--- config.mk ---
export PLATFORM = ihp-sg13g2
export DESIGN_NAME = tensor_stream_loader
export DESIGN_NICKNAME = d
export VERILOG_FILES = /design/src/rtl/tensor_stream_loader.sv
export SDC_FILE = /design/constraint.sdc
export NUM_CORES = 1
export LEC_CHECK = 0
export ABC_AREA = 1
export BUFFER_PORTS_ARGS = -buffer_cell sg13g2_buf_4
export CAP_MARGIN = 25
export CELL_PAD_IN_SITES_DETAIL_PLACEMENT = 1
export CELL_PAD_IN_SITES_GLOBAL_PLACEMENT = 1
export CORE_MARGIN = 22
export CORE_UTILIZATION = 44
export CTS_BUF_LIST = sg13g2_buf_16
export DETAILED_ROUTE_END_ITERATION = 8
export MAX_ROUTING_LAYER = Metal4
export PLACE_DENSITY = 0.89
export SKIP_CTS_REPAIR_TIMING = 1
export SYNTH_ARGS = -nofsm -noshare
export SYNTH_HDL_FRONTEND = slang
export SYNTH_SLANG_ARGS = --single-unit
--- constraint.sdc ---
create_clock -name clock -period 3.05 [get_ports clock]
set_input_delay 0.61 -clock clock [delete_from_list [all_inputs] [get_ports clock]]
set_output_delay 0.61 -clock clock [all_outputs]
set_load 0.02 [all_outputs]
--- src/rtl/tensor_stream_loader.sv ---
// tensor_stream_loader: reads a tensor header from on-chip memory, decodes the
// tensor size, then streams the tensor words out on a valid/ready interface.
// A 2-entry skid FIFO absorbs the 1-cycle memory read latency so downstream
// backpressure never drops a word.
// Optional build macro: LOADER_STALL_CNT_EN enables the stall_cycles counter;
// without it stall_cycles is tied to zero.
module tensor_stream_loader #(
    parameter int ADDR_WIDTH = 6,
    parameter int DATA_WIDTH = 32,
    parameter int BANDWIDTH  = 8
) (
    input  logic                            clock,
    input  logic                            reset,
    input  logic                            start,
    input  logic [ADDR_WIDTH-1:0]           base_addr,
    output logic                            mem_read,
    output logic [ADDR_WIDTH-1:0]           mem_address,
    input  logic [DATA_WIDTH*BANDWIDTH-1:0] mem_readdata,
    output logic                            out_valid,
    input  logic                            out_ready,
    output logic [DATA_WIDTH*BANDWIDTH-1:0] out_data,
    output logic                            out_last,
    output logic [3:0]                      hdr_op,
    output logic [6:0]                      hdr_rows,
    output logic [6:0]                      hdr_cols,
    output logic [13:0]                     hdr_aux,
    output logic                            busy,
    output logic                            done,
    output logic                            error,
    output logic [15:0]                     stall_cycles
);

    localparam int W     = DATA_WIDTH * BANDWIDTH;
    localparam int SHIFT = $clog2(BANDWIDTH);
    // rows*cols is a 14-bit product, so the word count always fits in 14 bits.
    localparam int CNT_W = 14;
    localparam int EXT_W = ((ADDR_WIDTH > CNT_W) ? ADDR_WIDTH : CNT_W) + 1;

    localparam logic [2:0] S_IDLE     = 3'd0;
    localparam logic [2:0] S_HDR_REQ  = 3'd1;
    localparam logic [2:0] S_HDR_WAIT = 3'd2;
    localparam logic [2:0] S_STREAM   = 3'd3;
    localparam logic [2:0] S_DONE     = 3'd4;

    logic [2:0]            state_q, state_d;
    logic [ADDR_WIDTH-1:0] base_q;
    logic [ADDR_WIDTH-1:0] rp_q;
    logic [CNT_W-1:0]      issued_q;
    logic [CNT_W-1:0]      n_q;
    logic                  error_q;
    logic [3:0]            hdr_op_q;
    logic [6:0]            hdr_rows_q;
    logic [6:0]            hdr_cols_q;
    logic [13:0]           hdr_aux_q;

    logic                  inflight_q;
    logic                  inflight_last_q;

    logic [W-1:0]          fifo_data_q [2];
    logic                  fifo_last_q [2];
    logic                  fifo_rd_q;
    logic                  fifo_wr_q;
    logic [1:0]            fifo_cnt_q;

    // Header decode, evaluated while the header word is on mem_readdata.
    logic [31:0]           hdr_word;
    logic [CNT_W-1:0]      prod;
    logic [CNT_W:0]        prod_rnd;
    logic [CNT_W-1:0]      n_calc;
    logic [EXT_W-1:0]      last_addr;
    logic                  hdr_bad;

    logic                  push;
    logic                  pop;
    logic                  issue;
    logic [2:0]            occupancy;

    assign hdr_word  = mem_readdata[31:0];
    assign prod      = CNT_W'(hdr_word[27:21]) * CNT_W'(hdr_word[20:14]);
    assign prod_rnd  = {1'b0, prod} + (CNT_W + 1)'(BANDWIDTH - 1);
    assign n_calc    = CNT_W'(prod_rnd >> SHIFT);
    assign last_addr = EXT_W'(base_q) + EXT_W'(n_calc);
    assign hdr_bad   = (hdr_word[27:21] == 7'd0) || (hdr_word[20:14] == 7'd0) ||
                       (last_addr > EXT_W'((1 << ADDR_WIDTH) - 1));

    // Handshake and read-issue decisions. Occupancy counts words already held
    // plus the one still in flight, net of the word leaving this cycle, so the
    // FIFO can never be asked to hold a third word.
    assign out_valid = (fifo_cnt_q != 2'd0);
    assign pop       = out_valid & out_ready;
    assign push      = inflight_q;
    assign occupancy = 3'(fifo_cnt_q) + 3'(inflight_q) - 3'(pop);
    assign issue     = (state_q == S_STREAM) && (issued_q < n_q) && (occupancy < 3'd2);

    assign mem_read    = (state_q == S_HDR_REQ) | issue;
    assign mem_address = (state_q == S_HDR_REQ) ? base_q :
                         issue                  ? rp_q   : '0;

    // Gating with out_valid keeps the outputs at zero while the unreset FIFO
    // storage holds stale or undefined contents.
    assign out_data = out_valid ? fifo_data_q[fifo_rd_q] : '0;
    assign out_last = out_valid & fifo_last_q[fifo_rd_q];

    assign busy     = (state_q == S_HDR_REQ) || (state_q == S_HDR_WAIT) || (state_q == S_STREAM);
    assign done     = (state_q == S_DONE);
    assign error    = error_q;
    assign hdr_op   = hdr_op_q;
    assign hdr_rows = hdr_rows_q;
    assign hdr_cols = hdr_cols_q;
    assign hdr_aux  = hdr_aux_q;

    // Next-state logic for the load sequencer.
    always_comb begin
        // NOTE: state_d gets a default before the case so no path leaves it
        // unassigned, which would otherwise infer a latch.
        state_d = state_q;
        case (state_q)
            S_IDLE:     if (start) state_d = S_HDR_REQ;
            S_HDR_REQ:  state_d = S_HDR_WAIT;
            S_HDR_WAIT: state_d = hdr_bad ? S_DONE : S_STREAM;
            S_STREAM:   if (pop && out_last) state_d = S_DONE;
            S_DONE:     state_d = S_IDLE;
            default:    state_d = S_IDLE;
        endcase
    end

    // Sequencer state, header registers, read pointer and issue count.
    always_ff @(posedge clock) begin
        // NOTE: sequential state uses non-blocking assignments so every
        // register samples values from before this clock edge.
        if (reset) begin
            state_q    <= S_IDLE;
            base_q     <= '0;
            rp_q       <= '0;
            issued_q   <= '0;
            n_q        <= '0;
            error_q    <= 1'b0;
            hdr_op_q   <= '0;
            hdr_rows_q <= '0;
            hdr_cols_q <= '0;
            hdr_aux_q  <= '0;
        end else begin
            state_q <= state_d;
            if (state_q == S_IDLE && start) begin
                base_q  <= base_addr;
                error_q <= 1'b0;
            end
            if (state_q == S_HDR_WAIT) begin
                hdr_op_q   <= hdr_word[31:28];
                hdr_rows_q <= hdr_word[27:21];
                hdr_cols_q <= hdr_word[20:14];
                hdr_aux_q  <= hdr_word[13:0];
                n_q        <= n_calc;
                rp_q       <= base_q + ADDR_WIDTH'(1);
                issued_q   <= '0;
                if (hdr_bad) error_q <= 1'b1;
            end
            if (issue) begin
                rp_q     <= rp_q + ADDR_WIDTH'(1);
                issued_q <= issued_q + CNT_W'(1);
            end
        end
    end

    // In-flight read tracking; the tag marks the read of the final word.
    always_ff @(posedge clock) begin
        if (reset) begin
            inflight_q      <= 1'b0;
            inflight_last_q <= 1'b0;
        end else begin
            inflight_q      <= issue;
            inflight_last_q <= issue && ((issued_q + CNT_W'(1)) == n_q);
        end
    end

    // FIFO pointers and occupancy; push and pop together leave the count alone.
    always_ff @(posedge clock) begin
        if (reset) begin
            fifo_rd_q  <= 1'b0;
            fifo_wr_q  <= 1'b0;
            fifo_cnt_q <= '0;
        end else begin
            if (push) fifo_wr_q <= ~fifo_wr_q;
            if (pop)  fifo_rd_q <= ~fifo_rd_q;
            fifo_cnt_q <= fifo_cnt_q + 2'(push) - 2'(pop);
        end
    end

    // FIFO storage captures the returning memory word and its last tag.
    always_ff @(posedge clock) begin
        // NOTE: the storage array has no reset; it is only observed through
        // out_valid, which the reset-cleared pointers and count control.
        if (push) begin
            fifo_data_q[fifo_wr_q] <= mem_readdata;
            fifo_last_q[fifo_wr_q] <= inflight_last_q;
        end
    end

`ifdef LOADER_STALL_CNT_EN
    logic [15:0] stall_q;

    // Saturating count of streaming cycles where the consumer holds off a word.
    always_ff @(posedge clock) begin
        if (reset) begin
            stall_q <= '0;
        end else if (state_q == S_IDLE && start) begin
            stall_q <= '0;
        end else if (state_q == S_STREAM && out_valid && !out_ready && stall_q != 16'hFFFF) begin
            stall_q <= stall_q + 16'd1;
        end
    end

    assign stall_cycles = stall_q;
`else
    assign stall_cycles = '0;
`endif

endmodule

--- ihp-sg13g2_excerpts/config.mk ---
# Excerpt of ihp-sg13g2/config.mk
# The design's config.mk overrides what is set with ?=.
export DONT_USE_CELLS += \
sg13g2_lgcp_1 \
sg13g2_sighold \
sg13g2_slgcp_1 \
sg13g2_dfrbp_2
export IO_PLACER_V ?= Metal2
export IO_PLACER_H ?= Metal3
export MIN_ROUTING_LAYER    ?= Metal2
export MAX_ROUTING_LAYER    ?= Metal5
--- ihp-sg13g2_excerpts/tech.lef ---
# Excerpt of ihp-sg13g2/lef/sg13g2_tech.lef
LAYER Metal1
  TYPE ROUTING ;
  DIRECTION HORIZONTAL ;
  PITCH 0.42 ;
  WIDTH 0.16 ;
END Metal1
LAYER Metal2
  TYPE ROUTING ;
  DIRECTION VERTICAL ;
  PITCH 0.48 ;
  WIDTH 0.20 ;
END Metal2
LAYER Metal3
  TYPE ROUTING ;
  DIRECTION HORIZONTAL ;
  PITCH 0.42 ;
  WIDTH 0.20 ;
END Metal3
LAYER Metal4
  TYPE ROUTING ;
  DIRECTION VERTICAL ;
  PITCH 0.48 ;
  WIDTH 0.20 ;
END Metal4
LAYER Metal5
  TYPE ROUTING ;
  DIRECTION HORIZONTAL ;
  PITCH 0.42 ;
  WIDTH 0.20 ;
END Metal5
# Excerpt of ihp-sg13g2/lef/sg13g2_stdcell.lef
SITE CoreSite
  CLASS CORE ;
  SIZE 0.48 BY 3.78 ;
END CoreSite
--- ihp-sg13g2_excerpts/setRC.tcl ---
# Excerpt of ihp-sg13g2/setRC.tcl
# Resistance in kohm and capacitance in pF, per um of wire. Final timing uses extracted values instead.
set_layer_rc -layer Metal2 -resistance 2.53519E-03 -capacitance 1.69121E-04
set_layer_rc -layer Metal3 -resistance 1.54329E-03 -capacitance 1.82832E-04
set_layer_rc -layer Metal4 -resistance 6.31424E-04 -capacitance 1.66454E-04
set_layer_rc -layer Metal5 -resistance 6.84051E-04 -capacitance 8.57431E-05
set_wire_rc -signal -resistance 2.07259E-03 -capacitance 1.73072E-04
set_wire_rc -clock -resistance 2.48603E-03 -capacitance 1.44812E-04
--- ihp-sg13g2_excerpts/cells.lib ---
/* Excerpt of the cell library that the flow read, with its values unchanged. Cells: for some kinds
   of gate, the type with the most total area after synthesis (run 1). Some cells of the worst setup
   path after layout (run 1) are included. Some of that path's arcs have their delay table, with
   only the index points near the path's slews and loads. The other tables are samples, cut to their
   first index points. Everything else is left out. */
/* ihp-sg13g2/lib/sg13g2_stdcell_typ_1p20V_25C.lib */
library (sg13g2_stdcell_typ_1p20V_25C) {
  delay_model : table_lookup;
  capacitive_load_unit (1,pf);
  leakage_power_unit : "1pW";
  time_unit : "1ns";
  voltage_unit : "1V";
  input_threshold_pct_fall : 50;
  input_threshold_pct_rise : 50;
  nom_temperature : 25;
  nom_voltage : 1.2;
  output_threshold_pct_fall : 50;
  output_threshold_pct_rise : 50;
  slew_lower_threshold_pct_fall : 20;
  slew_lower_threshold_pct_rise : 20;
  slew_upper_threshold_pct_fall : 80;
  slew_upper_threshold_pct_rise : 80;
  operating_conditions (sg13g2_stdcell_typ_1p20V_25C) {
    process : 1;
    temperature : 25;
    voltage : 1.2;
  }
  power_lut_template (POWER_7x7ds1) {
    variable_1 : input_transition_time;
    variable_2 : total_output_net_capacitance;
  }
  lu_table_template (TIMING_DELAY_7x7ds1) {
    variable_1 : input_net_transition;
    variable_2 : total_output_net_capacitance;
  }
  power_lut_template (passive_POWER_7x1ds1) {
    variable_1 : input_transition_time;
  }
  cell (sg13g2_a21oi_1) {
    area : 9.072;
    pin (Y) {
      direction : "output";
      function : "!((A1*A2)+B1)";
      timing () {
        related_pin : "A1";
        timing_sense : negative_unate;
        timing_type : combinational;
        cell_rise (TIMING_DELAY_7x7ds1) {
          index_1 ("0.0966, 0.174");
          index_2 ("0.001, 0.0234");
          values ( \
            "0.0726478, 0.211162", \
            "0.0867366, 0.238452" \
          );
        }
      }
    }
    pin (A1) {
      direction : "input";
      capacitance : 0.00301392;
    }
    pin (A2) {
      direction : "input";
      capacitance : 0.00304949;
    }
    pin (B1) {
      direction : "input";
      capacitance : 0.00287829;
    }
  }
  cell (sg13g2_buf_4) {
    area : 14.5152;
    pin (X) {
      direction : "output";
      function : "A";
      timing () {
        related_pin : "A";
        timing_sense : positive_unate;
        timing_type : combinational;
        cell_rise (TIMING_DELAY_7x7ds1) {
          index_1 ("0.0186, 0.0966");
          index_2 ("0.001, 0.0936");
          values ( \
            "0.0708627, 0.146472", \
            "0.112562, 0.189354" \
          );
        }
      }
    }
    pin (A) {
      direction : "input";
      capacitance : 0.00370215;
    }
  }
  cell (sg13g2_dfrbpq_1) {
    area : 48.9888;
    cell_leakage_power : 510.516;
    pin (Q) {
      direction : "output";
      function : "IQ";
    }
    pin (CLK) {
      direction : "input";
      capacitance : 0.00276968;
      internal_power () {
        rise_power (passive_POWER_7x1ds1) {
          index_1 ("0.0186, 0.0966, 0.174");
          values ( \
            "0.0110468, 0.0106605, 0.0106869" \
          );
        }
      }
    }
    pin (D) {
      direction : "input";
      capacitance : 0.00141962;
    }
    pin (RESET_B) {
      direction : "input";
      capacitance : 0.00508666;
    }
    ff (IQ,IQN) {
      clear : "RESET_B'";
      clocked_on : "CLK";
      next_state : "D";
    }
  }
  cell (sg13g2_nand2_1) {
    area : 7.2576;
    cell_leakage_power : 81.2456;
    pin (Y) {
      direction : "output";
      function : "!(A*B)";
    }
    pin (A) {
      direction : "input";
      capacitance : 0.00288593;
    }
    pin (B) {
      direction : "input";
      capacitance : 0.00297812;
    }
  }
  cell (sg13g2_nand3_1) {
    area : 9.072;
    pin (Y) {
      direction : "output";
      function : "!(A*B*C)";
      timing () {
        related_pin : "C";
        timing_sense : negative_unate;
        timing_type : combinational;
        cell_fall (TIMING_DELAY_7x7ds1) {
          index_1 ("0.0186, 0.0966, 0.174");
          index_2 ("0.001, 0.0234");
          values ( \
            "0.0571511, 0.192513", \
            "0.0828929, 0.223763", \
            "0.099889, 0.250183" \
          );
        }
      }
    }
    pin (A) {
      direction : "input";
      capacitance : 0.00287977;
    }
    pin (B) {
      direction : "input";
      capacitance : 0.00300949;
    }
    pin (C) {
      direction : "input";
      capacitance : 0.00297917;
    }
  }
  cell (sg13g2_nor2_1) {
    area : 7.2576;
    pin (Y) {
      direction : "output";
      function : "!(A+B)";
      timing () {
        related_pin : "B";
        timing_sense : negative_unate;
        timing_type : combinational;
        cell_fall (TIMING_DELAY_7x7ds1) {
          index_1 ("0.0966, 0.174");
          index_2 ("0.001, 0.0234");
          values ( \
            "0.0431965, 0.119781", \
            "0.0545436, 0.154157" \
          );
        }
      }
    }
    pin (A) {
      direction : "input";
      capacitance : 0.00304068;
    }
    pin (B) {
      direction : "input";
      capacitance : 0.00291906;
    }
  }
  cell (sg13g2_o21ai_1) {
    area : 9.072;
    cell_leakage_power : 126.64;
    pin (Y) {
      direction : "output";
      function : "!((A1+A2)*B1)";
      internal_power () {
        related_pin : "B1";
        rise_power (POWER_7x7ds1) {
          index_1 ("0.0186, 0.0966, 0.174");
          index_2 ("0.001, 0.0234");
          values ( \
            "0.00172614, 0.00224959", \
            "0.00156982, 0.00200902", \
            "0.00172095, 0.00186158" \
          );
        }
      }
    }
    pin (A1) {
      direction : "input";
      capacitance : 0.00337155;
    }
    pin (A2) {
      direction : "input";
      capacitance : 0.0033406;
    }
    pin (B1) {
      direction : "input";
      capacitance : 0.00320963;
    }
  }
  cell (sg13g2_xnor2_1) {
    area : 14.5152;
    pin (Y) {
      direction : "output";
      function : "!(A^B)";
      timing () {
        related_pin : "B";
        timing_sense : non_unate;
        timing_type : combinational;
        cell_fall (TIMING_DELAY_7x7ds1) {
          index_1 ("0.0186, 0.0966");
          index_2 ("0.001, 0.0234");
          values ( \
            "0.0417193, 0.137047", \
            "0.0675306, 0.173567" \
          );
        }
      }
    }
    pin (A) {
      direction : "input";
      capacitance : 0.00562179;
    }
    pin (B) {
      direction : "input";
      capacitance : 0.00508831;
    }
  }
}
* Yosys cells after proc, flatten, opt, wreduce, memory -nomap -nowiden
Memory sizes are Yosys's and may differ from the RTL's. A register that Yosys moved wholly into a read port is not among the register bits.
Cells that the tools add are included.
** Storage, ports and cells
- Flip-flop bits (word level) :: 80
- Latch bits :: 0
- Memory bits (writable) :: 514
- Memory bits (read-only) :: 0
- Input bits :: 266
- Memories kept :: 2
** Cells by class
- Add/sub/neg operators :: 9
- Multiply operators :: 1
- Div/mod/pow operators :: 0
- $lt $le $gt $ge :: 3
- Eq/ne operators :: 7
- Shifts and indexed selects :: 0
- Muxes and demuxes :: 20
- Bitwise logic cells :: 5
- Reduce and logical (&&, ||, !) cells :: 15
** Memory list
- fifo_data_q :: words 2, width 256, read ports 1, clocked after memory_dff 1, write ports 1, line 59 : logic [W-1:0] fifo_data_q [2];
- fifo_last_q :: words 2, width 1, read ports 1, clocked after memory_dff 1, write ports 1, line 60 : logic fifo_last_q [2];
** Operator list (number)
- 256-bit 2-to-1 mux :: 1
- 14-bit 2-to-1 mux :: 2
- 6-bit 2-to-1 mux :: 4
- 14-bit by 3-bit adder with 15-bit output (second input constant) :: 1
- 14-bit by 1-bit adder with 14-bit output (second input constant) :: 1
- 14-bit by 12-bit == test with 1-bit output :: 1
- 7-bit zero test :: 2
- 14-bit by 12-bit less-than comparator with 1-bit output :: 1
- 7-bit by 7-bit multiplier with 14-bit output :: 1
- 6-bit by 12-bit adder with 13-bit output :: 1
- 13-bit by 6-bit greater-than comparator with 1-bit output (second input constant) :: 1
- 6-bit by 1-bit adder with 6-bit output (second input constant) :: 2
- 3-bit case mux with 4 select lines :: 1
- 1-bit 2-to-1 mux :: 9
- 3-bit 2-to-1 mux :: 3
- 3-bit by 2-bit == test with 1-bit output (second input constant) :: 2
- 1-bit logical AND :: 5
- 1-bit logical OR :: 4
- 2-bit nonzero test :: 2
- 2-bit by 1-bit adder with 3-bit output :: 1
- 3-bit by 1-bit == test with 1-bit output (second input constant) :: 1
- 3-bit == test (second input constant) :: 1
- 3-bit zero test :: 1
- 3-bit by 2-bit less-than comparator with 1-bit output (second input constant) :: 1
- 9 further kinds :: 11

* Logic depth before layout (Yosys ltp)
Gate-level depths: netlist (run 1).
- Depth after elaboration :: 7
- Depth in mapped cells :: 32
- Gate-level depth less buffers :: 31

* Worst setup path before layout (run 1)
Ideal clock, no wire load.
- Path kind :: input to register
- Start :: in mem_readdata[23]
- End :: reg state_q[0]
- Setup time :: 0.124 ns
- Data arrival time :: 2.504 ns
- Required time :: 2.926 ns
- Setup slack :: 0.422 ns
- Stages on the path :: 21
- Cell sequence :: buf_8 -> nand2_1 -> xnor2_1 -> xnor2_1 -> xnor2_1 -> xor2_1 -> xor2_1 -> xnor2_1 -> xnor2_1 -> nor2_2 -> inv_2 -> nand2_2 -> nor3_1 -> nand2_2 -> nand2_1 -> nand2_1 -> nand2_2 -> nand3_1 -> nor2_2 -> nand3_1 -> a21oi_1
** On the way
- Word-level cells in the longest chain between the ends :: 7
- Elaborated cells between the ends (all ways) :: 9
- Classes of those cells :: 2 x add/sub; 1 x mul; 1 x order compare; 2 x mux; 3 x reduce/logical
** Ends and longest elaborated chain
- from (decl) :: line 18 : input logic [DATA_WIDTH*BANDWIDTH-1:0] mem_readdata,
- 7-bit by 7-bit multiplier with 14-bit output :: line 79 : assign prod = CNT_W'(hdr_word[27:21]) * CNT_W'(hdr_word[20:14]);
- 14-bit by 3-bit adder with 15-bit output :: line 80 : assign prod_rnd = {1'b0, prod} + (CNT_W + 1)'(BANDWIDTH - 1);
- 6-bit by 12-bit adder with 13-bit output :: line 82 : assign last_addr = EXT_W'(base_q) + EXT_W'(n_calc);
- 13-bit by 6-bit greater-than comparator with 1-bit output :: line 84 : (last_addr > EXT_W'((1 << ADDR_WIDTH) - 1));
- 1-bit logical OR * :: line 83 : assign hdr_bad = (hdr_word[27:21] == 7'd0) || (hdr_word[20:14] == 7'd0) ||
- 3-bit 2-to-1 mux * :: line 120 : S_HDR_WAIT: state_d = hdr_bad ? S_DONE : S_STREAM;
- 3-bit case mux with 4 select lines * :: line 117 : case (state_q)
- to (signal assigned) :: line 143 : state_q <= state_d;
- to (decl) :: line 45 : logic [2:0] state_q, state_d;
Every way passes the cells marked *; elsewhere a longest branch is shown, timed or not.
A chain may end at the register's enable or synchronous reset.

* Worst setup path in the final report (run 1)
- Start :: in mem_readdata[22]
- End :: reg state_q[1]
The elaborated chain is that of the path after synthesis.

* Cells and area after synthesis (run 1), for the excerpt's cell types
** Cells by type
- dfrbpq_1 :: number 592, total area 29001.4 um^2
- o21ai_1 :: number 858, total area 7783.8 um^2
- nand2_1 :: number 671, total area 4869.8 um^2
- a21oi_1 :: number 355, total area 3220.6 um^2
- xnor2_1 :: number 42, total area 609.6 um^2
- nand3_1 :: number 56, total area 508.0 um^2
- nor2_1 :: number 56, total area 406.4 um^2
- buf_4 :: number 3, total area 43.5 um^2
- other types (24) :: number 1024, total area 7168.4 um^2
- all cells :: number 3657, total area 53611.6 um^2

* Slew, load and delay along the final worst setup path (run 1)
With extracted wires. A load is pins plus wire; the timer also models wire resistance, so a delay can differ from the table's value at that load.
** Start of the path
- Path kind :: input to register
- Input arrival :: 0.6100 ns
** Arcs
- buf_4 :: arc A -> X, transitions rise -> rise, input wire delay 0.0001 ns, input slew 0.0002 ns, load capacitance 0.0478 pF, cell delay 0.0988 ns
- nand2_2 :: arc B -> Y, transitions rise -> fall, input wire delay 0.0003 ns, input slew 0.0618 ns, load capacitance 0.0138 pF, cell delay 0.0765 ns
- xnor2_1 :: arc A -> Y, transitions fall -> rise, input wire delay 0.0001 ns, input slew 0.0564 ns, load capacitance 0.0139 pF, cell delay 0.1451 ns
- nor2_1 :: arc B -> Y, transitions rise -> fall, input wire delay 0.0002 ns, input slew 0.1414 ns, load capacitance 0.0047 pF, cell delay 0.0645 ns
- nor2_1 :: arc B -> Y, transitions fall -> rise, input wire delay 0.0000 ns, input slew 0.0431 ns, load capacitance 0.0140 pF, cell delay 0.1218 ns
- xnor2_1 :: arc A -> Y, transitions rise -> rise, input wire delay 0.0002 ns, input slew 0.1317 ns, load capacitance 0.0078 pF, cell delay 0.1346 ns
- xor2_1 :: arc B -> X, transitions rise -> rise, input wire delay 0.0001 ns, input slew 0.1080 ns, load capacitance 0.0159 pF, cell delay 0.1961 ns
- xor2_1 :: arc B -> X, transitions rise -> rise, input wire delay 0.0002 ns, input slew 0.1584 ns, load capacitance 0.0059 pF, cell delay 0.1516 ns
- xnor2_1 :: arc B -> Y, transitions rise -> fall, input wire delay 0.0000 ns, input slew 0.0834 ns, load capacitance 0.0128 pF, cell delay 0.1181 ns
- nor2_2 :: arc A -> Y, transitions fall -> rise, input wire delay 0.0001 ns, input slew 0.0930 ns, load capacitance 0.0169 pF, cell delay 0.1139 ns
- inv_1 :: arc A -> Y, transitions rise -> fall, input wire delay 0.0003 ns, input slew 0.0893 ns, load capacitance 0.0034 pF, cell delay 0.0461 ns
- nand2_1 :: arc B -> Y, transitions fall -> rise, input wire delay 0.0000 ns, input slew 0.0300 ns, load capacitance 0.0131 pF, cell delay 0.0658 ns
- nand2_2 :: arc B -> Y, transitions rise -> fall, input wire delay 0.0001 ns, input slew 0.0706 ns, load capacitance 0.0206 pF, cell delay 0.0958 ns
- nor2_1 :: arc B -> Y, transitions fall -> rise, input wire delay 0.0004 ns, input slew 0.0774 ns, load capacitance 0.0061 pF, cell delay 0.0848 ns
- nand2_1 :: arc A -> Y, transitions rise -> fall, input wire delay 0.0001 ns, input slew 0.0755 ns, load capacitance 0.0062 pF, cell delay 0.0718 ns
- nor2_2 :: arc B -> Y, transitions fall -> rise, input wire delay 0.0000 ns, input slew 0.0554 ns, load capacitance 0.0077 pF, cell delay 0.0630 ns
- nand2_2 :: arc A -> Y, transitions rise -> fall, input wire delay 0.0001 ns, input slew 0.0539 ns, load capacitance 0.0041 pF, cell delay 0.0447 ns
- nand2_1 :: arc A -> Y, transitions fall -> rise, input wire delay 0.0000 ns, input slew 0.0359 ns, load capacitance 0.0039 pF, cell delay 0.0363 ns
- nand3_1 :: arc A -> Y, transitions rise -> fall, input wire delay 0.0000 ns, input slew 0.0329 ns, load capacitance 0.0068 pF, cell delay 0.0847 ns
- nand2_2 :: arc A -> Y, transitions fall -> rise, input wire delay 0.0000 ns, input slew 0.0815 ns, load capacitance 0.0133 pF, cell delay 0.0583 ns
- nand3_1 :: arc C -> Y, transitions rise -> fall, input wire delay 0.0002 ns, input slew 0.0466 ns, load capacitance 0.0068 pF, cell delay 0.1018 ns
- nor2_2 :: arc A -> Y, transitions fall -> rise, input wire delay 0.0001 ns, input slew 0.1148 ns, load capacitance 0.0089 pF, cell delay 0.0927 ns
- nand3_1 :: arc A -> Y, transitions rise -> fall, input wire delay 0.0001 ns, input slew 0.0635 ns, load capacitance 0.0110 pF, cell delay 0.1223 ns
- a21oi_1 :: arc A1 -> Y, transitions fall -> rise, input wire delay 0.0002 ns, input slew 0.1176 ns, load capacitance 0.0037 pF, cell delay 0.0933 ns
** At the end point
- Data arrival time :: 2.8952 ns
- Required time :: 3.2496 ns
- Setup slack :: 0.3544 ns

==> run metrics, run 1 <==
standard-cell rows 92; ordered cell list for the critical path buf_4 -> nand2_2 -> xnor2_1 -> nor2_1 -> nor2_1 -> xnor2_1 -> xor2_1 -> xor2_1 -> xnor2_1 -> nor2_2 -> inv_1 -> nand2_1 -> nand2_2 -> nor2_1 -> nand2_1 -> nor2_2 -> nand2_2 -> nand2_1 -> nand3_1 -> nand2_2 -> nand3_1 -> nor2_2 -> nand3_1 -> a21oi_1; sw frac 0.226; Hold Crit Endpoint fifo_data_q[1][10]; antenna-violating nets left 0; most common cell in the netlist sg13g2_o21ai_1; Distinct cells, synth 32; part of the power in the clock network 0.287; number of buffers inserted during clock tree synthesis 91; cell depth of the worst flop-to-flop path 19; dominant combinational cell family by area after synthesis compound AO/OA/AOI/OAI gates; CTS Root Buffer Type sg13g2_buf_16; Peak Freq 371 MHz; Combinational Power Share 0.159; clock network latency to the later pin of the worst-skew pair 0.35 ns; area of the multi-input gates 19100 um^2; maximum number of pins on one net before global-route repair 17; Crit. End Element register; reported leakage power 3110 nW; top metal layer carrying routed signals Metal4; 1st-iter DRT viols 1336; Final Cycle Share 0.884; most area-consuming cells after synthesis sg13g2_dfrbpq_1 (54%), sg13g2_o21ai_1 (15%), sg13g2_nand2_1 (9.1%); Pwr Total 24.5 mW; 1st-pass router iterations 4; amount of wire on Metal4 after detailed routing 3400 um; simple logic cell fraction of the synthesized area 0.129; slowest stage cell, crit path sg13g2_xor2_1; routed wire length on Metal3 60000 um; cell type with the highest aggregate area in the netlist sg13g2_dfrbpq_1; worst voltage drop across the vdd grid 6.92 mV; register clock-pin slew on the reported worst setup and hold paths 0.02 ns; overall fraction of global-route tracks in use 0.162; outcome finished, violations left; final critical delay including setup and external delays 2.70 ns; sw power 5.54 mW; normalized max-slew margin 0.828; Worst Path Max Fanout 8; startpoint of the worst register-to-register path issued_q[1]; post-synthesis area per instance 14.7 um^2; count of maximum capacitance violations 0; half-perimeter wire length after placement 113000 um; gr ovfl total 0; via count of the first global-routing pass 28900; final hold violations 0; xor-xnor portion of the synthesized cell area 0.0181; area of the mapped netlist 53600 um^2; Starting Density 0.442; worst slew pin tran 0.431 ns; remaining routing DRC violations 0; cell count of the worst hold path 2; CTS tree done; number of setup violations in the final report 0; filler cell count 8372; Yosys warning count 1; Sequential Area 29000 um^2; cell internal power dissipation 18.9 mW; post-route setup TNS 0 ns; pins over their slew limit 0; Reg-to-Reg End rp_q[5]; ys flop type sg13g2_dfrbpq_1; routability congestion estimate from global placement 0.757; global-route wire length before repair 213000 um; Chip Width 393 um; failing checks max-fanout violations; TritonCTS sink count 592; post-synthesis compound-gate area fraction 0.209; number of tap cells inserted 0; cell type with the highest occurrence count on the critical path sg13g2_nand2_2; class of the worst hold path reg -> reg; fraction of final layout cells sized beyond drive strength 1 0.149; sequential element share of the synthesized area 0.541; worst setup skew after layout 0.0228 ns; Startpoint Class primary input; top cell types by occurrence after synthesis sg13g2_o21ai_1 (858), sg13g2_nand2_1 (671), sg13g2_inv_1 (600), sg13g2_dfrbpq_1 (592), sg13g2_a21oi_1 (355); maximum clock insertion buffer count 3; portion of total power attributed to sequential cells 0.553; Die ar. 155000 um^2; Total Routed Length 142000 um; area delta synth->final 32.6%; count of boundary I/O pins 582; Crit path largest cell delay 0.20 ns; endpoint arrival time on the critical path 2.90 ns; post-synthesis register bit count 592; wire length on Metal2 79100 um; Worst EP required 3.25 ns; proportion of synthesized area in mux cells 0; Net count, final 5266; count of mapped cells out of synthesis 3657; power density of the placed cells 344 nW/um^2; Crit Path Class in -> reg; mean number of vias per cell 5.44; setup repair after global routing missed its margin no; routed length per instance 28.5 um; antenna cell count 0; Register-to-Register Setup Slack 0.67 ns; Yosys top cell area share 0.541; CORE AREA 121000 um^2; Port-buffer cells 565; max-fanout violation count 1; antenna violations before repair 0; number of vias after detailed routing 27200; startpoint of the most critical hold path fifo_data_q[1][10]; overall die height 393 um; worst setup path startpoint mem_readdata[22]; CTS H-Tree Depth 4
-- sequential cells by signal (all words and copies together), names as in the netlist, 6 cells and up, named ones only --
register,count
hdr_aux,14
issued_q,12
n_q,11
fifo_data_q,512
hdr_rows,7
rp_q,6
hdr_cols,7
base_q,6
-- worst max-delay path: cells and delay by family --
family / cells / cell delay, ns
buffers and inverters: 2 / 0.15
AO/OA/AOI/OAI: 1 / 0.09
AND/OR/NAND/NOR: 16 / 1.28
XOR/XNOR: 5 / 0.75
-- power groups by stage --
| stage | sequential (mW) | clock [mW] | combinational (mW) |
|---|---|---|---|
| after floorplan | 13.4 | 0 | 2.36 |
| after global placement | 13.5 | 0 | 3.62 |
| after detailed placement | 13.6 | 0 | 3.81 |
| after CTS | 13.5 | 7.10 | 3.89 |
| after global routing | 13.7 | 7.39 | 4.35 |
| final | 13.5 | 7.04 | 3.90 |
-- metal layers --
metal   vias to the layer above  GRT usage
Metal1                    14200          -
Metal2                    12600      0.301
Metal3                      387      0.177
Metal4                        0    0.00335
Metal5                        -          -
-- worst max path at each step --
stage	to	slack, ns	depth (start not counted)
floorplan	state_q[0]	0.42	21
global placement	state_q[0]	0.16	21
detailed placement	state_q[1]	0.04	24
CTS	mem_address[0]	0.32	15
global route	mem_address[0]	0.09	15
finish	state_q[1]	0.35	24
-- final cells by class --
class                      count  share of cell area
tie                          608              0.0621
sequential                   592               0.408
multi-input combinational   2192               0.269
clock buffer                  97              0.0619
inverter                     606              0.0466
timing repair buffer         909               0.152
-- cells by family (layout without fill, tap and decap cells) --
kind of cell,after synthesis,count (layout)
AOI/OAI and AO/OA,1230,1230
and+or+nand+nor,895,895
buffers and inverters,871,1612
DFF,592,592
xor gates and xnor gates,67,67
other,2,608
-- cell usage in the layout (no fill, tap or decap) --
| cell | n |
|---|---|
| sg13g2_nand2_1 | 671 |
| sg13g2_nand2_2 | 42 |
| sg13g2_buf_2 | 14 |
| sg13g2_a21oi_2 | 4 |
| sg13g2_xnor2_1 | 42 |
| sg13g2_inv_4 | 1 |
| sg13g2_nand3_1 | 56 |
| sg13g2_a21oi_1 | 355 |
| sg13g2_nor4_1 | 3 |
| sg13g2_inv_1 | 600 |
| sg13g2_inv_2 | 5 |
| sg13g2_tielo | 16 |
| sg13g2_xor2_1 | 25 |
| sg13g2_and3_1 | 1 |
| sg13g2_nor2_2 | 6 |
| sg13g2_nand2b_2 | 3 |
| sg13g2_nand2b_1 | 18 |
| sg13g2_buf_8 | 4 |
| sg13g2_nor2_1 | 56 |
| sg13g2_buf_1 | 323 |
| sg13g2_buf_16 | 97 |
| sg13g2_dfrbpq_1 | 592 |
| sg13g2_nand3b_1 | 6 |
| sg13g2_a21o_1 | 5 |
| sg13g2_a22oi_1 | 8 |
| sg13g2_tiehi | 592 |
| sg13g2_buf_4 | 568 |
| sg13g2_nand4_1 | 4 |
| sg13g2_o21ai_1 | 858 |
| sg13g2_and2_1 | 5 |
| sg13g2_nor3_1 | 11 |
| sg13g2_nor2b_1 | 13 |
-- through the flow --
stage / worst slack [ns] / area (um^2) / hold slack, ns / util / instances
detailed placement: 0.0352 / 66700 / 0.281 / 0.549 / 4907
CTS: 0.317 / 71100 / 0.290 / 0.586 / 5004
finish: 0.354 / 71100 / 0.286 / 0.586 / 5004
global route: 0.0936 / 71100 / 0.295 / 0.586 / 5004
floorplan: 0.422 / 58000 / 0.263 / - / 4263
global placement: 0.158 / 66700 / 0.271 / 0.549 / 4907
Power figures use the tool's default switching activity.
==> inputs of run 2 (changes only) <==
--- a/config.mk
+++ b/config.mk
@@ -11,11 +11,11 @@
 export CELL_PAD_IN_SITES_DETAIL_PLACEMENT = 1
 export CELL_PAD_IN_SITES_GLOBAL_PLACEMENT = 1
 export CORE_MARGIN = 22
-export CORE_UTILIZATION = 44
+export CORE_UTILIZATION = 47
 export CTS_BUF_LIST = sg13g2_buf_16
 export DETAILED_ROUTE_END_ITERATION = 8
 export MAX_ROUTING_LAYER = Metal4
-export PLACE_DENSITY = 0.89
+export PLACE_DENSITY = 0.94
 export SKIP_CTS_REPAIR_TIMING = 1
 export SYNTH_ARGS = -nofsm -noshare
 export SYNTH_HDL_FRONTEND = slang
==> constraint.sdc (replaced) <==
create_clock -name clock -period 3.16 [get_ports clock]
set_input_delay 0.632 -clock clock [delete_from_list [all_inputs] [get_ports clock]]
set_output_delay 0.632 -clock clock [all_outputs]
set_load 0.02 [all_outputs]
==> run metrics, run 2 (same netlist as run 1, synthesis figures left out) <==
routability congestion estimate from global placement 0.778 (+2.9%); area delta synth->final 32.6% (about the same); number of buffers inserted during clock tree synthesis 91 (unchanged); number of cells in the design after placement 4916 (+0.18%); antenna violations before repair 0 (unchanged); Worst EP required 2.53 ns (-0.72 ns); wire length on Metal2 90600 um (+14%); max reg flops 512 (unchanged); top metal layer carrying routed signals Metal4; Peak Freq 348 MHz; 1st-pass router iterations 5 (+1); filler cell count 7743 (-7.5%); TritonCTS sink count 592 (unchanged); part of the power in the clock network 0.285 (-0.002); routed wire length on Metal3 64000 um (+6.7%); Biggest register fifo_data_q; Die ar. 146000 um^2 (-5.7%); via count of the first global-routing pass 30300 (+4.9%); reported leakage power 2590 nW (-17%); routed length per instance 32.4 um (+14%); failing checks max-fanout violations; fraction of final layout cells sized beyond drive strength 1 0.149 (about the same); class of the worst hold path reg -> reg; worst slew pin tran 0.577 ns (+0.146 ns); number of setup violations in the final report 0 (unchanged); count of maximum capacitance violations 0 (unchanged); number of logic stages on the critical path including buffering 15 (-38%); sw frac 0.238 (+0.0116); cell internal power dissipation 18.3 mW (-3.5%); overall die height 382 um (-2.9%); cell count of the worst hold path 1 (-1); number of vias after detailed routing 29500 (+8.5%); power density of the placed cells 337 nW/um^2 (-2.0%); gr ovfl total 0 (unchanged); amount of wire on Metal4 after detailed routing 8100 um (+140%); number of tap cells inserted 0 (unchanged); CORE AREA 114000 um^2 (-6.5%); register clock-pin slew on the reported worst setup and hold paths 0.02 ns (about the same); slowest stage cell, crit path sg13g2_dfrbpq_1; endpoint arrival time on the critical path 2.24 ns (-0.66 ns); overall fraction of global-route tracks in use 0.195 (+0.0331); worst voltage drop across the vdd grid 21.0 mV (+200%); maximum clock insertion buffer count 3 (unchanged); most frequent standard cell in the layout excluding fill and tap cells sg13g2_o21ai_1; portion of total power attributed to sequential cells 0.548 (-0.005); count of boundary I/O pins 582 (unchanged); normalized max-slew margin 0.770 (-0.0582); clock network latency to the later pin of the worst-skew pair 0.34 ns (about the same); final hold violations 0 (unchanged); CTS tree done; CTS H-Tree Depth 4 (unchanged); standard-cell rows 89 (-3.3%); Crit. End Element primary output; Crit Path Class reg -> out; max-fanout violation count 1 (unchanged); antenna-violating nets left 0 (unchanged); Chip Width 382 um (-2.9%); Startpoint Class register; Combinational Power Share 0.166 (+0.007); remaining routing DRC violations 0 (unchanged); half-perimeter wire length after placement 120000 um (+5.7%); non-filler cells in the finished layout 5013 (+0.18%); pins over their slew limit 0 (unchanged); cell depth of the worst flop-to-flop path 19 (unchanged); cell type group with the largest total delay on the critical path simple AND/OR/NAND/NOR gates; Worst Path Buf+Inv 3 (+1); 1st-iter DRT viols 2096 (+57%); antenna cell count 0 (unchanged); final critical delay including setup and external delays 2.88 ns; post-route setup TNS 0 ns (unchanged); Starting Density 0.472 (+0.0305); setup repair after global routing missed its margin no; global-route wire length before repair 241000 um (+13%); Crit path largest cell delay 0.25 ns (+0.05 ns); sw power 5.71 mW (+3.0%); worst setup skew after layout 0.0125 ns (-0.0103 ns); Worst Path Max Fanout 8 (unchanged); commonest cells after routing, fill and taps aside sg13g2_o21ai_1 (858), sg13g2_nand2_1 (671), sg13g2_inv_1 (600); maximum number of pins on one net before global-route repair 17 (unchanged); CTS Root Buffer Type sg13g2_buf_16; Net count, final 5275 (+0.17%); ordered cell list for the critical path o21ai_1 -> a21oi_1 -> o21ai_1 -> nand3_1 -> a22oi_1 -> nand2_1 -> nand3b_1 -> nand3b_1 -> nand4_1 -> nand2_1 -> inv_1 -> buf_1 -> nand2_1 -> o21ai_1 -> buf_4; Port-buffer cells 565 (unchanged); mean number of vias per cell 5.89 (+8.3%); Total Routed Length 163000 um (+14%); Final Cycle Share 0.910; outcome finished, violations left
==> run 2: worst paths after layout <==
kind                          to  slack (ns)         from
setup / recovery  mem_address[0]        0.28  issued_q[1]
setup reg to reg         rp_q[5]        0.45  issued_q[1]
hold reg to reg         register        0.29    fifo_rd_q
hold / removal          register        0.29    fifo_rd_q
==> run 2: area by class of cell <==
type | instances | area (um^2) | area share
multi-input combinational | 2192 | 19100 | 0.269
tie | 608 | 4410 | 0.0621
clock buffer | 97 | 4400 | 0.0619
timing repair buffer | 918 | 10800 | 0.152
inverter | 606 | 3310 | 0.0466
sequential | 592 | 29000 | 0.408
==> run 2: power by group through the flow <==
stage / sequential (mW) / combinational (mW) / clock (mW)
after floorplan: 12.9 / 2.28 / 0
after detailed placement: 13.1 / 3.75 / 0
after global routing: 13.3 / 4.38 / 7.13
after global placement: 13.0 / 3.48 / 0
after CTS: 13.1 / 3.93 / 6.86
final: 13.2 / 3.99 / 6.84
==> run 2: metal layers <==
metal | GRT usage | up-vias
Metal1 | - | 14200
Metal2 | 0.380 | 14300
Metal3 | 0.196 | 1039
Metal4 | 0.00752 | 0
Metal5 | - | -
==> run 2: metrics by stage <==
| step | power, mW | instance area, um^2 | util | setup slack [ns] | hold slack, ns |
|---|---|---|---|---|---|
| 3_3_place_gp | 16.5 | 66700 | 0.587 | 0.264 | 0.276 |
| 2_1_floorplan | 15.2 | 58000 | - | 0.510 | 0.263 |
| 6_report | 24.0 | 71100 | 0.626 | 0.283 | 0.286 |
| 5_1_grt | 24.8 | 71100 | 0.626 | 0.0464 | 0.299 |
| 4_1_cts | 23.9 | 71100 | 0.626 | 0.258 | 0.289 |
| 3_5_place_dp | 16.9 | 66700 | 0.587 | 0.128 | 0.281 |
==> run 2: worst reg2reg max path, stage delays in order (launching register included) <==
cell             delay, ns
sg13g2_dfrbpq_1       0.25
sg13g2_o21ai_1        0.13
sg13g2_a21oi_1        0.09
sg13g2_o21ai_1        0.12
sg13g2_nand3_1        0.09
sg13g2_a22oi_1        0.12
sg13g2_nand2_1        0.08
sg13g2_nand3b_1       0.06
sg13g2_nand3b_1       0.08
sg13g2_nand4_1        0.07
sg13g2_nand2_1        0.13
sg13g2_inv_1          0.15
sg13g2_buf_1          0.20
sg13g2_nand2_1        0.13
sg13g2_o21ai_1        0.14
sg13g2_nand2_1        0.15
sg13g2_nor2_1         0.21
sg13g2_nand3_1        0.18
sg13g2_xor2_1         0.14
sg13g2_a21oi_1        0.07
==> inputs of run 3 (changes only) <==
--- a/config.mk
+++ b/config.mk
@@ -6,16 +6,18 @@
 export NUM_CORES = 1
 export LEC_CHECK = 0
 export ABC_AREA = 1
-export BUFFER_PORTS_ARGS = -buffer_cell sg13g2_buf_4
 export CAP_MARGIN = 25
 export CELL_PAD_IN_SITES_DETAIL_PLACEMENT = 1
 export CELL_PAD_IN_SITES_GLOBAL_PLACEMENT = 1
 export CORE_MARGIN = 22
-export CORE_UTILIZATION = 47
+export CORE_UTILIZATION = 48
 export CTS_BUF_LIST = sg13g2_buf_16
 export DETAILED_ROUTE_END_ITERATION = 8
+export DONT_BUFFER_PORTS = 1
+export GPL_ROUTABILITY_DRIVEN = 0
 export MAX_ROUTING_LAYER = Metal4
-export PLACE_DENSITY = 0.94
+export PLACE_DENSITY = 0.87
+export REMOVE_ABC_BUFFERS = 1
 export SKIP_CTS_REPAIR_TIMING = 1
 export SYNTH_ARGS = -nofsm -noshare
 export SYNTH_HDL_FRONTEND = slang
==> run metrics, run 3 (same netlist as run 1, synthesis figures left out) <==
CTS Root Buffer Type sg13g2_buf_16; count of boundary I/O pins 582 (unchanged); Port-buffer cells 0 (-100%); overall die height 378 um (-0.93%); Final Cycle Share 0.887 (-0.0234); post-route setup TNS 0 ns (unchanged); Worst Path Max Fanout 8 (unchanged); maximum number of pins on one net before global-route repair 17 (unchanged); startpoint of the most critical hold path fifo_data_q[1][65]; setup repair after global routing missed its margin no; normalized max-slew margin 0.795 (+0.0249); number of tap cells inserted 0 (unchanged); number of vias after detailed routing 25400 (-14%); commonest cells after routing, fill and taps aside sg13g2_o21ai_1 (858), sg13g2_nand2_1 (671), sg13g2_inv_1 (600); count of maximum capacitance violations 0 (unchanged); 1st-pass router iterations 4 (-1); antenna-violating nets left 0 (unchanged); antenna cell count 0 (unchanged); startpoint of the worst register-to-register path n_q[1]; 1st-iter DRT viols 1184 (-44%); Hold Crit Endpoint fifo_data_q[1][65]; Worst EP required 2.53 ns (about the same); slowest stage cell, crit path sg13g2_buf_1; via count of the first global-routing pass 26400 (-13%); gr ovfl total 0 (unchanged); number of buffers inserted during clock tree synthesis 91 (unchanged); most frequent standard cell in the layout excluding fill and tap cells sg13g2_o21ai_1; final core utilization 0.565 (-0.0609); CTS tree done; worst voltage drop across the vdd grid 9.50 mV (-55%); reported leakage power 2910 nW (+12%); cell depth of the worst flop-to-flop path 20 (+1); antenna violations before repair 0 (unchanged); final hold violations 0 (unchanged); Startpoint Class register; final critical delay including setup and external delays 2.80 ns (-0.0739 ns); CORE AREA 111000 um^2 (-2.1%); TritonCTS sink count 592 (unchanged); maximum clock insertion buffer count 3 (unchanged); Net count, final 4699 (-11%); Crit Path Class reg -> out; mean number of vias per cell 5.72 (-2.9%); CTS H-Tree Depth 4 (unchanged); Chip Width 378 um (-0.93%); standard-cell rows 88 (-1.1%); worst slew pin tran 0.515 ns (-0.0624 ns); Starting Density 0.482 (+0.0102); Reg-to-Reg End rp_q[5]; remaining routing DRC violations 0 (unchanged); number of logic stages on the critical path including buffering 15 (unchanged); Pwr Total 23.0 mW (-4.2%); Crit path largest cell delay 0.20 ns (-0.05 ns); ordered cell list for the critical path inv_1 -> o21ai_1 -> a21oi_1 -> o21ai_1 -> nand3_1 -> a22oi_1 -> nand2_1 -> nand3b_1 -> nand3b_1 -> nand4_1 -> nand2_1 -> inv_1 -> buf_1 -> nand2_1 -> o21ai_1; Crit. End Element primary output; Peak Freq 357 MHz (+2.6%); Register-to-Register Setup Slack 0.60 ns (+0.15 ns); fraction of final layout cells sized beyond drive strength 1 0.0392 (-0.109); worst setup skew after layout 0.0398 ns (+0.0272 ns); power density of the placed cells 366 nW/um^2 (+8.4%); Worst Path Buf+Inv 3 (unchanged); max-fanout violation count 1 (unchanged); Total Routed Length 132000 um (-19%); routed length per instance 29.7 um (-8.5%); global-route wire length before repair 196000 um (-19%); area delta synth->final 17.2%; cell type group with the largest total delay on the critical path simple AND/OR/NAND/NOR gates; class of the worst hold path reg -> reg; Min Hold Slack 0.286 ns (-0.000477 ns); max reg flops 512 (unchanged); Die ar. 143000 um^2 (-1.8%); half-perimeter wire length after placement 105000 um (-13%); cell count of the worst hold path 2 (+1); pins over their slew limit 0 (unchanged); register clock-pin slew on the reported worst setup and hold paths 0.02 ns (about the same); filler cell count 7750 (+0.090%); number of setup violations in the final report 0 (unchanged); clock network latency to the later pin of the worst-skew pair 0.36 ns (+0.02 ns); Biggest register fifo_data_q; failing checks max-fanout violations; overall fraction of global-route tracks in use 0.161 (-0.0335); outcome finished, violations left; endpoint arrival time on the critical path 2.17 ns (-0.07 ns)
run 3: worst max-delay path by stage:
stage                startpoint           endpoint  slack, ns
6_report                 n_q[1]     mem_address[0]       0.36
3_3_place_gp   mem_readdata[22]         state_q[1]       0.37
4_1_cts                  n_q[1]     mem_address[0]       0.33
2_1_floorplan        inflight_q  fifo_data_q[0][0]      -4.54
3_5_place_dp   mem_readdata[21]         state_q[1]       0.23
5_1_grt                  n_q[1]     mem_address[0]       0.16
run 3: per-stage QoR:
stage	worst slack, ns	std cells	area [um^2]
2_1_floorplan	-4.54	3998	55900
3_3_place_gp	0.366	4340	58400
3_5_place_dp	0.234	4340	58400
4_1_cts	0.328	4437	62800
5_1_grt	0.160	4437	62800
6_report	0.357	4437	62800
run 3: power by group:
| group | switching, mW | internal (mW) | total (mW) |
|---|---|---|---|
| sequential | 0.834 | 12.3 | 13.2 |
| clock | 2.31 | 4.46 | 6.77 |
| combinational | 2.04 | 1.02 | 3.06 |
run 3: layout make-up:
class                      instances  area (um^2)  area share
sequential                       592        29000       0.462
timing repair buffer             342         2560      0.0407
multi-input combinational       2192        19100       0.305
clock buffer                      97         4400      0.0701
inverter                         606         3310      0.0527
tie                              608         4410      0.0703
run 3: worst min-delay path, stage by stage (launching register included):
cell and delay [ns]:
sg13g2_dfrbpq_1 0.17, sg13g2_nand2_1 0.04, sg13g2_o21ai_1 0.04
run 3: layer usage:
metal | vias up | wire length (um) | GRT usage
Metal1 | 13100 | - | -
Metal2 | 11900 | 71800 | 0.296
Metal3 | 382 | 56800 | 0.180
Metal4 | 0 | 3140 | 0.00269
Metal5 | - | 0 | -
